$ cat src/rtl/arc_pkg.sv
// Shared types for the pipeline sequencing controller: stage records, forwarding selects
// and register-match helpers.
package arc_pkg;

  localparam int unsigned REG_AW = 5;
  localparam logic [REG_AW-1:0] REG_ZERO = '0;

  typedef enum logic [1:0] {
    FWD_REG = 2'b00,
    FWD_W   = 2'b01,
    FWD_M   = 2'b10
  } fwd_sel_e;

  typedef struct packed {
    logic [REG_AW-1:0] dst;
    logic              regwr;
    logic              memrd;
    logic [REG_AW-1:0] rs;
    logic [REG_AW-1:0] rt;
  } stage_rec_t;

  localparam stage_rec_t REC_BUBBLE = '0;

  // A record produces a value for addr only if it writes a non-zero destination equal to addr.
  function automatic logic rec_hit(input logic regwr, input logic [REG_AW-1:0] dst,
                                   input logic [REG_AW-1:0] addr);
    return regwr && (dst != REG_ZERO) && (dst == addr);
  endfunction

  // Youngest ALU result wins; a load still in M has no data yet, so fall through to W.
  function automatic fwd_sel_e fwd_pick(input logic m_regwr, input logic [REG_AW-1:0] m_dst,
                                        input logic m_memrd, input logic w_regwr,
                                        input logic [REG_AW-1:0] w_dst,
                                        input logic [REG_AW-1:0] addr);
    fwd_sel_e sel;
    sel = FWD_REG;
    if (rec_hit(m_regwr, m_dst, addr) && !m_memrd) begin
      sel = FWD_M;
    end else if (rec_hit(w_regwr, w_dst, addr)) begin
      sel = FWD_W;
    end
    return sel;
  endfunction

endpackage

$ cat src/rtl/hz_shadow_pipe.sv
// Shadow copy of the E/M/W destination records, advanced in step with the datapath.
module hz_shadow_pipe
  import arc_pkg::*;
(
  input  logic       i_clk,
  input  logic       i_nrst,
  input  logic       hold,
  input  logic       bubble,
  input  stage_rec_t rec_d,
  output stage_rec_t rec_e,
  output stage_rec_t rec_m,
  output stage_rec_t rec_w
);

  // Hold freezes every stage; bubble only replaces what enters E.
  always_ff @(posedge i_clk or negedge i_nrst) begin
    if (!i_nrst) begin
      rec_e <= REC_BUBBLE;
      rec_m <= REC_BUBBLE;
      rec_w <= REC_BUBBLE;
    end else if (!hold) begin
      rec_w <= rec_m;
      rec_m <= rec_e;
      rec_e <= bubble ? REC_BUBBLE : rec_d;
    end
  end

endmodule

$ cat src/rtl/hazard_ctrl.sv
// Pipeline sequencing controller: load-use / decode-branch hazard detection, stall and
// flush enables, forwarding selects and a saturating hazard-stall counter.
module hazard_ctrl
  import arc_pkg::*;
#(
  parameter int unsigned CNT_W = 16
) (
  input  logic              i_clk,
  input  logic              i_nrst,
  input  logic [REG_AW-1:0] i_addr_rs,
  input  logic [REG_AW-1:0] i_addr_rt,
  input  logic              i_con_use_rs,
  input  logic              i_con_use_rt,
  input  logic              i_con_dbranch,
  input  logic [REG_AW-1:0] i_addr_ddst,
  input  logic              i_con_dregwr,
  input  logic              i_con_dmemrd,
  input  logic              i_con_taken,
  input  logic              i_con_memstall,
  input  logic              i_con_cntclr,
  output logic              o_con_stallF,
  output logic              o_con_stallD,
  output logic              o_con_flushD,
  output logic              o_con_flushE,
  output logic [1:0]        o_con_fwdD_rs,
  output logic [1:0]        o_con_fwdD_rt,
  output logic [1:0]        o_con_fwdE_rs,
  output logic [1:0]        o_con_fwdE_rt,
  output logic [CNT_W-1:0]  o_cnt_stall
);

  stage_rec_t       rec_d, rec_e, rec_m, rec_w;
  logic             hit_e, hit_m, hazard, bubble_e;
  logic [CNT_W-1:0] cnt_q;
  logic             unused_fields;

  assign rec_d = '{dst: i_addr_ddst, regwr: i_con_dregwr, memrd: i_con_dmemrd,
                   rs: i_addr_rs, rt: i_addr_rt};

  assign bubble_e = hazard && !i_con_memstall;

  hz_shadow_pipe u_shadow (
    .i_clk  (i_clk),
    .i_nrst (i_nrst),
    .hold   (i_con_memstall),
    .bubble (bubble_e),
    .rec_d  (rec_d),
    .rec_e  (rec_e),
    .rec_m  (rec_m),
    .rec_w  (rec_w)
  );

  // A load in M only blocks a D-stage compare; E-stage users get it from W after one bubble.
  always_comb begin
    hit_e  = 1'b0;
    hit_m  = 1'b0;
    hazard = 1'b0;
    hit_e  = (i_con_use_rs && rec_hit(rec_e.regwr, rec_e.dst, i_addr_rs)) ||
             (i_con_use_rt && rec_hit(rec_e.regwr, rec_e.dst, i_addr_rt));
    hit_m  = (i_con_use_rs && rec_hit(rec_m.regwr, rec_m.dst, i_addr_rs)) ||
             (i_con_use_rt && rec_hit(rec_m.regwr, rec_m.dst, i_addr_rt));
    hazard = (rec_e.memrd && hit_e) ||
             (i_con_dbranch && hit_e) ||
             (i_con_dbranch && rec_m.memrd && hit_m);
  end

  assign o_con_stallF = i_con_memstall || hazard;
  assign o_con_stallD = i_con_memstall || hazard;
  assign o_con_flushE = bubble_e;
  assign o_con_flushD = i_con_taken && !hazard && !i_con_memstall;

  assign o_con_fwdD_rs = 2'(fwd_pick(rec_m.regwr, rec_m.dst, rec_m.memrd,
                                     rec_w.regwr, rec_w.dst, i_addr_rs));
  assign o_con_fwdD_rt = 2'(fwd_pick(rec_m.regwr, rec_m.dst, rec_m.memrd,
                                     rec_w.regwr, rec_w.dst, i_addr_rt));
  assign o_con_fwdE_rs = 2'(fwd_pick(rec_m.regwr, rec_m.dst, rec_m.memrd,
                                     rec_w.regwr, rec_w.dst, rec_e.rs));
  assign o_con_fwdE_rt = 2'(fwd_pick(rec_m.regwr, rec_m.dst, rec_m.memrd,
                                     rec_w.regwr, rec_w.dst, rec_e.rt));

  // Clear beats increment; saturates at all-ones.
  always_ff @(posedge i_clk or negedge i_nrst) begin
    if (!i_nrst) begin
      cnt_q <= '0;
    end else if (i_con_cntclr) begin
      cnt_q <= '0;
    end else if (bubble_e && (cnt_q != '1)) begin
      cnt_q <= cnt_q + CNT_W'(1);
    end
  end

  assign o_cnt_stall = cnt_q;

  assign unused_fields = ^{rec_m.rs, rec_m.rt, rec_w.rs, rec_w.rt, rec_w.memrd};

endmodule

$ cat config.mk
export PLATFORM = ihp-sg13g2
export DESIGN_NAME = hazard_ctrl
export DESIGN_NICKNAME = d
export VERILOG_FILES = /design/src/rtl/arc_pkg.sv /design/src/rtl/hz_shadow_pipe.sv /design/src/rtl/hazard_ctrl.sv
export SDC_FILE = /design/constraint.sdc
export NUM_CORES = 1
export LEC_CHECK = 0
export ABC_AREA = 1
export BUFFER_PORTS_ARGS = -buffer_cell sg13g2_buf_4
export CORE_AREA = 20 20 174 192
export DETAILED_ROUTE_END_ITERATION = 8
export DIE_AREA = 0 0 194 212
export GPL_ROUTABILITY_DRIVEN = 0
export GPL_TIMING_DRIVEN = 1
export PLACE_DENSITY_LB_ADDON = 0.2
export SYNTH_ARGS = -nofsm -noshare
export SYNTH_HDL_FRONTEND = slang
export SYNTH_HIERARCHICAL = 1
export SYNTH_SLANG_ARGS = --single-unit
$ cat constraint.sdc
create_clock -name i_clk -period 3.47 [get_ports i_clk]
set_input_delay 0.1735 -clock i_clk [delete_from_list [all_inputs] [get_ports i_clk]]
set_output_delay 0.1735 -clock i_clk [all_outputs]
set_load 0.02 [all_outputs]
==> results.cfg, run 1 <==
[die]
ios = 53
core_um2 = 25550
num_rows = 44
die_x_um = 194
fp.dieH_um = 212
taps = 0
start_util_pct = 20.33
dieArea_um2 = 41130

[power]
p_seq_share_pct = 62.3
leakagePower_uw = 1.234
swShare_pct = 19.64
p_clk_share_pct = 26.0
power.switching_uw = 249.1
p_per_area_nw_per_um2 = 206.4
power_frac_comb_pct = 11.7
ir_drop_v = 0.001763
internal-power_uw = 1018

[worst_setup_path]
path_buf_inv = 2
path_cells = nand2_2 -> nor3_2 -> nand4_1 -> nor3_2 -> nand4_1 -> nor3_2 -> nand3_1 -> nand2_2 -> buf_1 -> buf_1 -> nand3_1 -> nand2_1
endpoint_kind = register
crit_top_cell = nor3_2
required_ns = 3.52
crit_type = reg -> reg
critPathTopFamily = simple AND/OR/NAND/NOR gates
crit_slowest_cell = dfrbpq_1
critPathLaunchType = register
crit_path_max_incr_delay_ns = 0.24
worstPathArrival_ns = 2.17
cp_max_fo = 8

[timing]
worst_pin_slew_ns = 0.2710
fin_crit_ns = 2.115
rsz0062_at_grt = false
max_slew_margin_pct = 89.19
slew_viol_final = 0
fmax_mhz = 472.8
setup_viol = 0
fin_skew_ns = 0.003364
hold_violations = 0
setup_tns_ns = 0
drv_fanout = 0
post-route-period-util_pct = 60.96

[clocking]
clock-root-buffer = buf_8
cts_buffers = 9
cts_buffer_depth = 2
cts_tree = built
ctsHoldBuffers = 0
postCtsSetupBuffers = 0
path_clk_slew_ns = 0.03
cts_sinks = 46
insertion_delay_ns = 0.17
cts_resized = 0
htreeDepth = 3

[placed_design]
hpwl_mm = 9.755
port_buffers = 52

[logic_synthesis]
synth_area_um2 = 5193
syn_avg_cell_area_um2 = 14.15
syn_nets = 392
yosysWarnings = 4
syn_inst = 367

[layout]
area_delta_synth_final_pct = 18.38
drive_above_1_share_pct = 17.89
diodes = 0
utilization_pct = 24.06
nNetsFinal = 461

[grt]
grt_pass1_wl_mm = 18.24
antenna_found_initial = 0
grt_max_degree = 9
grtUsageTotal_pct = 3.983
overflow = 0
grt_pass1_vias = 2654

[detailed_routing]
drtPass1Iterations = 4
ant_nets = 0
drt_iter0_drc = 75
viasPerCell = 5.736
wl_per_cell_um = 27.44
drt-total-wl_mm = 11.96
drt_drc_violations_left = 0
dr_total_vias = 2501

[min_path]
hold_path.class = in -> reg

[flow_run]
max_cap_violations = 0

[status]
status = complete, no violations
## per-stage QoR
stage	hold WS, ns	setup WS, ns	cell area, µm²	total power, µW	instances
3_3_place_gp	0.3023	1.366	5924	946.7	425
2_1_floorplan	0.2645	1.798	5193	882.4	367
3_5_place_dp	0.3023	1.341	5924	947.2	425
5_1_grt	0.1488	1.083	6147	1321	436
6_report	0.1605	1.355	6147	1269	436
4_1_cts	0.1472	1.329	6147	1284	436
## path summary, 6_finish.rpt
path | from | end | slack [ns] | cells past startpoint
worst max register to register | o_cnt_stall[0] | o_cnt_stall[2] | 1.35 | 12
max in group asynchronous | i_nrst | u_shadow/rec_w[15] | 2.75 | 3
min in group asynchronous | i_nrst | o_cnt_stall[0] | 0.22 | 1
worst min-delay path | i_addr_ddst[2] | u_shadow/rec_e[14] | 0.16 | 3
worst min register to register | u_shadow/rec_e[11] | u_shadow/rec_e[11] | 0.31 | 2
worst max-delay path | o_cnt_stall[0] | o_cnt_stall[2] | 1.35 | 12
## worst reg2reg max path, stage delays in order, from the launching register on
cell      delay, ns
dfrbpq_1       0.24
nand2_2        0.09
nor3_2         0.13
nand4_1        0.21
nor3_2         0.19
nand4_1        0.24
nor3_2         0.15
nand3_1        0.14
nand2_2        0.06
buf_1          0.17
buf_1          0.21
nand3_1        0.11
nand2_1        0.05
## flip-flops by register name, indices dropped and copies added (netlist names)
signal and count:
o_cnt_stall 16, u_shadow/rec_e 17, u_shadow/rec_m 7, u_shadow/rec_w 6
## final cells by class
class / count / area, µm²
clock buffers: 9 / 212.3
clock inverters: 2 / 10.89
fillers: 1815 / 19400
inverters: 34 / 185.1
multi-input cells: 270 / 2564
flip-flops and latches: 46 / 2253
repair buffers: 75 / 921.7
## layout by cell type, fill, tap and decap left out, drive strengths merged
master  instances
nand2         100
nand4           7
nor2           30
nand3b          3
a22oi           2
buf            84
nor3           23
inv            36
xnor2          32
nand3          21
or2             1
dfrbpq         46
o21ai          14
a221oi          1
nor4            6
and2            1
nand2b          2
nor2b           4
xor2           11
a21oi          12
## per-layer routing
layer	share of wire (%)	wire, µm	up-vias	track usage, %
Metal1	-	-	1349	-
Metal2	48	5730	1115	8.917
Metal3	50	5966	37	7.153
Metal4	2.2	267	0	0
Metal5	0	0	-	0
## power by group through the flow
stage	sequential [µW]	clock, µW	combinational, µW
2_1_floorplan	784	0	98.6
3_3_place_gp	798	0	149
3_5_place_dp	797	0	150
4_1_cts	791	343	151
5_1_grt	795	361	166
6_report	790	329	149
(Power assumes the default switching activity.)
==> run 2, diff against run 1 <==
ABC_AREA = 0   (was 1)
CORE_AREA = 20 20 173 191   (was 20 20 174 192)
DIE_AREA = 0 0 193 211   (was 0 0 194 212)
clock period = 1.7 ns   (was 3.47 ns; I/O delays follow)
==> run 2 against run 1 <==
  * Sequential power is 110% higher
  * Power is 110% higher
  * Count of clock-buffer cells in the layout stayed put
  * Largest cell class unchanged
  * Clock power is 110% higher
  * Flip-flop and latch count stayed put
  * Global-route usage is 0.087 points lower
  * First-iteration DRC count is 15% lower
  * Final cell count is 15% lower
  * Non-clock buffer count is 9 higher
  * Hold slack worse by 0.072 ns
==> results.cfg, run 2 <==
[grt]
overflow = 0
grtUsageTotal_pct = 3.897
grt_max_degree = 9
grt_pass1_wl_mm = 17.45
antenna_found_initial = 0
grt_pass1_vias = 2464

[timing]
setup_slack_ns = 0.1652
max_slew_margin_pct = 90.35
fin_crit_ns = 1.535
post-route-period-util_pct = 90.28
hold_violations = 0
rsz0062_at_grt = false
fmax_mhz = 651.5
drv_fanout = 0
setup_tns_ns = 0
slew_viol_final = 0
setup_viol = 0
fin_skew_ns = 0.003778
worst_pin_slew_ns = 0.2420

[power]
leakagePower_uw = 1.232
ir_drop_v = 0.004586
total_power_uw = 2659
p_per_area_nw_per_um2 = 437.1

[die]
dieArea_um2 = 40720
taps = 0
num_rows = 44
die_x_um = 193
ios = 53
core_um2 = 25390
start_util_pct = 20.35
fp.dieH_um = 211

[flow_run]
max_cap_violations = 0

[worst_setup_path]
worstPathArrival_ns = 1.58
crit_start = u_shadow/rec_m[13]
r2r_slack_ns = 0.17
timing.rr.end = o_cnt_stall[3]
crit_path_max_incr_delay_ns = 0.28
endpoint_kind = register
critPathLaunchType = register
crit_end = o_cnt_stall[3]
required_ns = 1.75
r2r-start = u_shadow/rec_m[13]
cp_max_fo = 8
crit_slowest_cell = dfrbpq_1
crit_type = reg -> reg
path_cells = xor2_1 -> nor3_1 -> a22oi_1 -> or2_2 -> a21o_2 -> buf_2 -> or3_2 -> a21oi_1
worstRegToRegCells = 8

[logic_synthesis]
yosysWarnings = 4
syn_avg_cell_area_um2 = 17.87
synth_area_um2 = 5166
syn_inst = 289
syn_nets = 314

[clocking]
clock-root-buffer = buf_8
cts_tree = built
cts_buffers = 9
insertion_delay_ns = 0.17
cts_sinks = 46
path_clk_slew_ns = 0.03
htreeDepth = 3
cts_buffer_depth = 2

[placed_design]
pre_cts_slack_ns = 0.1560
port_buffers = 52
hpwl_mm = 9.191

[detailed_routing]
viasPerCell = 6.078
drtPass1Iterations = 4
dr_total_vias = 2255
ant_nets = 0
drt-total-wl_mm = 11.54
drt_iter0_drc = 64
drt_drc_violations_left = 0
wl_per_cell_um = 31.11

[status]
status = complete, no violations

[layout]
regMostFlops = u_shadow/rec_e
drive_above_1_share_pct = 20.22
area_delta_synth_final_pct = 17.77
utilization_pct = 23.96
final_common_cell = buf_4
largest_reg_flops = 17
layout_common_cells = buf_4, dfrbpq_1, xor2_1
diodes = 0
nNetsFinal = 396

[min_path]
hold_path.class = in -> reg
==> run 2: area by class of cell <==
cell class,instances,area [µm²]
repair buffers,84,992.5
clock buffers,9,212.3
flip-flops and latches,46,2255
inverters,7,38.10
fillers,1789,19300
multi-input cells,223,2575
clock inverters,2,10.89
==> run 2: through the flow <==
step	area, µm²	std cells	hold slack (ns)
5_1_grt	6084	371	0.07578
3_3_place_gp	5837	357	0.2650
2_1_floorplan	5166	289	0.1820
3_5_place_dp	5837	357	0.2711
4_1_cts	6060	368	0.07720
6_report	6084	371	0.08848
==> run 2: metal layers <==
metal	wire length, µm	track usage [%]	part of all wire (%)
Metal5	0	0	0
Metal4	36	0	0.31
Metal3	5728	7.158	50
Metal2	5776	8.527	50
==> run 2: timing repair <==
action	in CTS	in global routing
setup endpoints to repair	0	1
hold buffers	0	0
endpoints found under the hold margin	0	0
setup buffers	0	3
resized for setup	0	1
==> run 2: worst min path at each step <==
stage	from	endpoint	depth (start not counted)
final	i_addr_ddst[1]	u_shadow/rec_e[13]	3
after global routing	i_addr_ddst[1]	u_shadow/rec_e[13]	3
after CTS	i_addr_ddst[2]	u_shadow/rec_e[14]	3
after detailed placement	i_con_dregwr	u_shadow/rec_e[11]	3
after global placement	i_con_dregwr	u_shadow/rec_e[11]	3
after floorplan	i_nrst	o_cnt_stall[0]	0
==> run 2: critical path: cells and delay by family (launching register included) <==
kind	cells	cell delay, ns
DFF	1	0.28
xor gates and xnor gates	1	0.11
and+or+nand+nor	3	0.50
AOI/OAI and AO/OA	3	0.38
buffers and inverters	1	0.12
==> run 2: where the power goes <==
| part | total [µW] | internal, µW | switching [µW] |
|---|---|---|---|
| Combinational | 339 | 187 | 152 |
| Clock | 676 | 393 | 282 |
| Sequential | 1640 | 1560 | 87.0 |
| Total | 2660 | 2140 | 521 |
==> run 3, diff against run 2 <==
CTS_BUF_LIST = sg13g2_buf_16   (was default)
==> run 3 against run 2 <==
  * Wire length down 0.71%
  * Final cell count down 0.81%
  * Count of clock-buffer cells in the layout unchanged
  * Critical path depth down 1
  * Die area unchanged
  * Fmax down 1.8%
  * Combinational power about the same
  * Worst setup slack worse by 0.028 ns
  * Sequential power about the same
  * Non-clock buffer count down 3
  * Critical path type is now reg -> out
  * Critical endpoint is now o_con_flushE
  * Largest cell class unchanged
==> results.cfg, run 3 (same netlist as run 2, synthesis figures left out) <==
[timing]
rsz0062_at_grt = false
slew_viol_final = 0
fin_crit_ns = 1.563
setup_viol = 0
max_slew_margin_pct = 90.02
hold_violations = 0
worst_pin_slew_ns = 0.2504
fin_skew_ns = 0.002803
setup_slack_ns = 0.1369
post-route-period-util_pct = 91.95
setup_tns_ns = 0
drv_fanout = 0
fmax_mhz = 639.7

[grt]
grt_pass1_wl_mm = 17.50
grtUsageTotal_pct = 3.894
grt_max_degree = 9
antenna_found_initial = 0
busiest_layer = Metal2
use_metal4_pct = 0
grt_pass1_vias = 2477
gr-usage-metal3_pct = 6.986
grtUsagemetal2_pct = 8.732
overflow = 0

[clocking]
cts_buffers = 9
insertion_delay_ns = 0.16
cts_resized = 0
ctsHoldBuffers = 0
clock-root-buffer = buf_16
cts_buffer_depth = 2
htreeDepth = 3
cts_sinks = 46
cts_tree = built
path_clk_slew_ns = 0.02
postCtsSetupBuffers = 0

[layout]
regMostFlops = u_shadow/rec_e
design_area_um2 = 6258
fillers = 1775
diodes = 0
nNetsFinal = 393
area_delta_synth_final_pct = 21.15
final_common_cell = buf_4
utilization_pct = 24.65
largest_reg_flops = 17
layout_common_cells = buf_4, dfrbpq_1, xor2_1
drive_above_1_share_pct = 20.38

[power]
power.switching_uw = 578.4
p_per_area_nw_per_um2 = 495.1
p_seq_share_pct = 53.2
internal-power_uw = 2519
p_clk_share_pct = 35.9
leakagePower_uw = 1.227
ir_drop_v = 0.01573
swShare_pct = 18.67
power_frac_comb_pct = 10.9

[min_path]
hold_path.class = in -> reg
whs_path_depth = 3

[detailed_routing]
dr_total_vias = 2253
drtPass1Iterations = 4
drt-total-wl_mm = 11.46
ant_nets = 0
viasPerCell = 6.122
drt_iter0_drc = 76
wl_per_cell_um = 31.14
drt_drc_violations_left = 0

[die]
ios = 53
start_util_pct = 20.35
fp.dieH_um = 211
taps = 0
core_um2 = 25390
num_rows = 44
die_x_um = 193
dieArea_um2 = 40720

[placed_design]
port_buffers = 52
hpwl_mm = 9.191
pre_cts_slack_ns = 0.1560
dpl-instance-area_um2 = 5837

[worst_setup_path]
cp_max_fo = 7
required_ns = 1.62
crit_type = reg -> out
critPathLaunchType = register
worstPathArrival_ns = 1.48
endpoint_kind = output port
worstRegToRegCells = 8

[flow_run]
max_cap_violations = 0

[status]
status = complete, no violations
[run 3: through the flow]
step	hold slack (ns)	instances	total power (µW)
floorplan	0.1820	289	1873
finish	0.1023	368	3098
CTS	0.09010	368	3126
global placement	0.2650	357	1996
detailed placement	0.2711	357	1997
global route	0.09316	368	3204
[run 3: final cells by class]
| type | count | area (µm²) | share of cell area (%) |
|---|---|---|---|
| multi-input cells | 223 | 2575 | 41.14 |
| inverters | 7 | 38.10 | 0.6089 |
| flip-flops and latches | 46 | 2255 | 36.04 |
| clock buffers | 9 | 408.2 | 6.524 |
| repair buffers | 81 | 970.7 | 15.51 |
| clock inverters | 2 | 10.89 | 0.1740 |
[run 3: power groups by stage]
stage	Clock, µW	Combinational, µW	Sequential [µW]
2_1_floorplan	0	240	1630
3_3_place_gp	0	340	1660
3_5_place_dp	0	339	1660
4_1_cts	1140	341	1650
5_1_grt	1170	373	1660
6_report	1110	339	1650
[run 3: routing by layer]
metal	vias to the layer above	routed length, µm
Metal1	1194	-
Metal2	1039	5669
Metal3	20	5685
Metal4	0	103
Metal5	-	0
[run 3: critical path, stage by stage, from the launching register on]
cell and delay, ns:
dfrbpq_1 0.28, xor2_1 0.11, nor3_1 0.15, a22oi_1 0.12, or2_2 0.18, a21oi_2 0.18
buf_2 0.17, buf_4 0.12
[run 3: final timing paths]
path / startpoint / end / slack [ns]
min in group asynchronous: i_nrst / u_shadow/rec_e[11] / 0.14
worst min-delay path: i_addr_ddst[1] / u_shadow/rec_e[13] / 0.10
max in group asynchronous: i_nrst / u_shadow/rec_e[15] / 1.02
worst max-delay path: u_shadow/rec_m[13] / o_con_flushE / 0.14
worst max register to register: u_shadow/rec_m[13] / o_cnt_stall[3] / 0.16
worst min register to register: u_shadow/rec_e[11] / u_shadow/rec_e[11] / 0.31
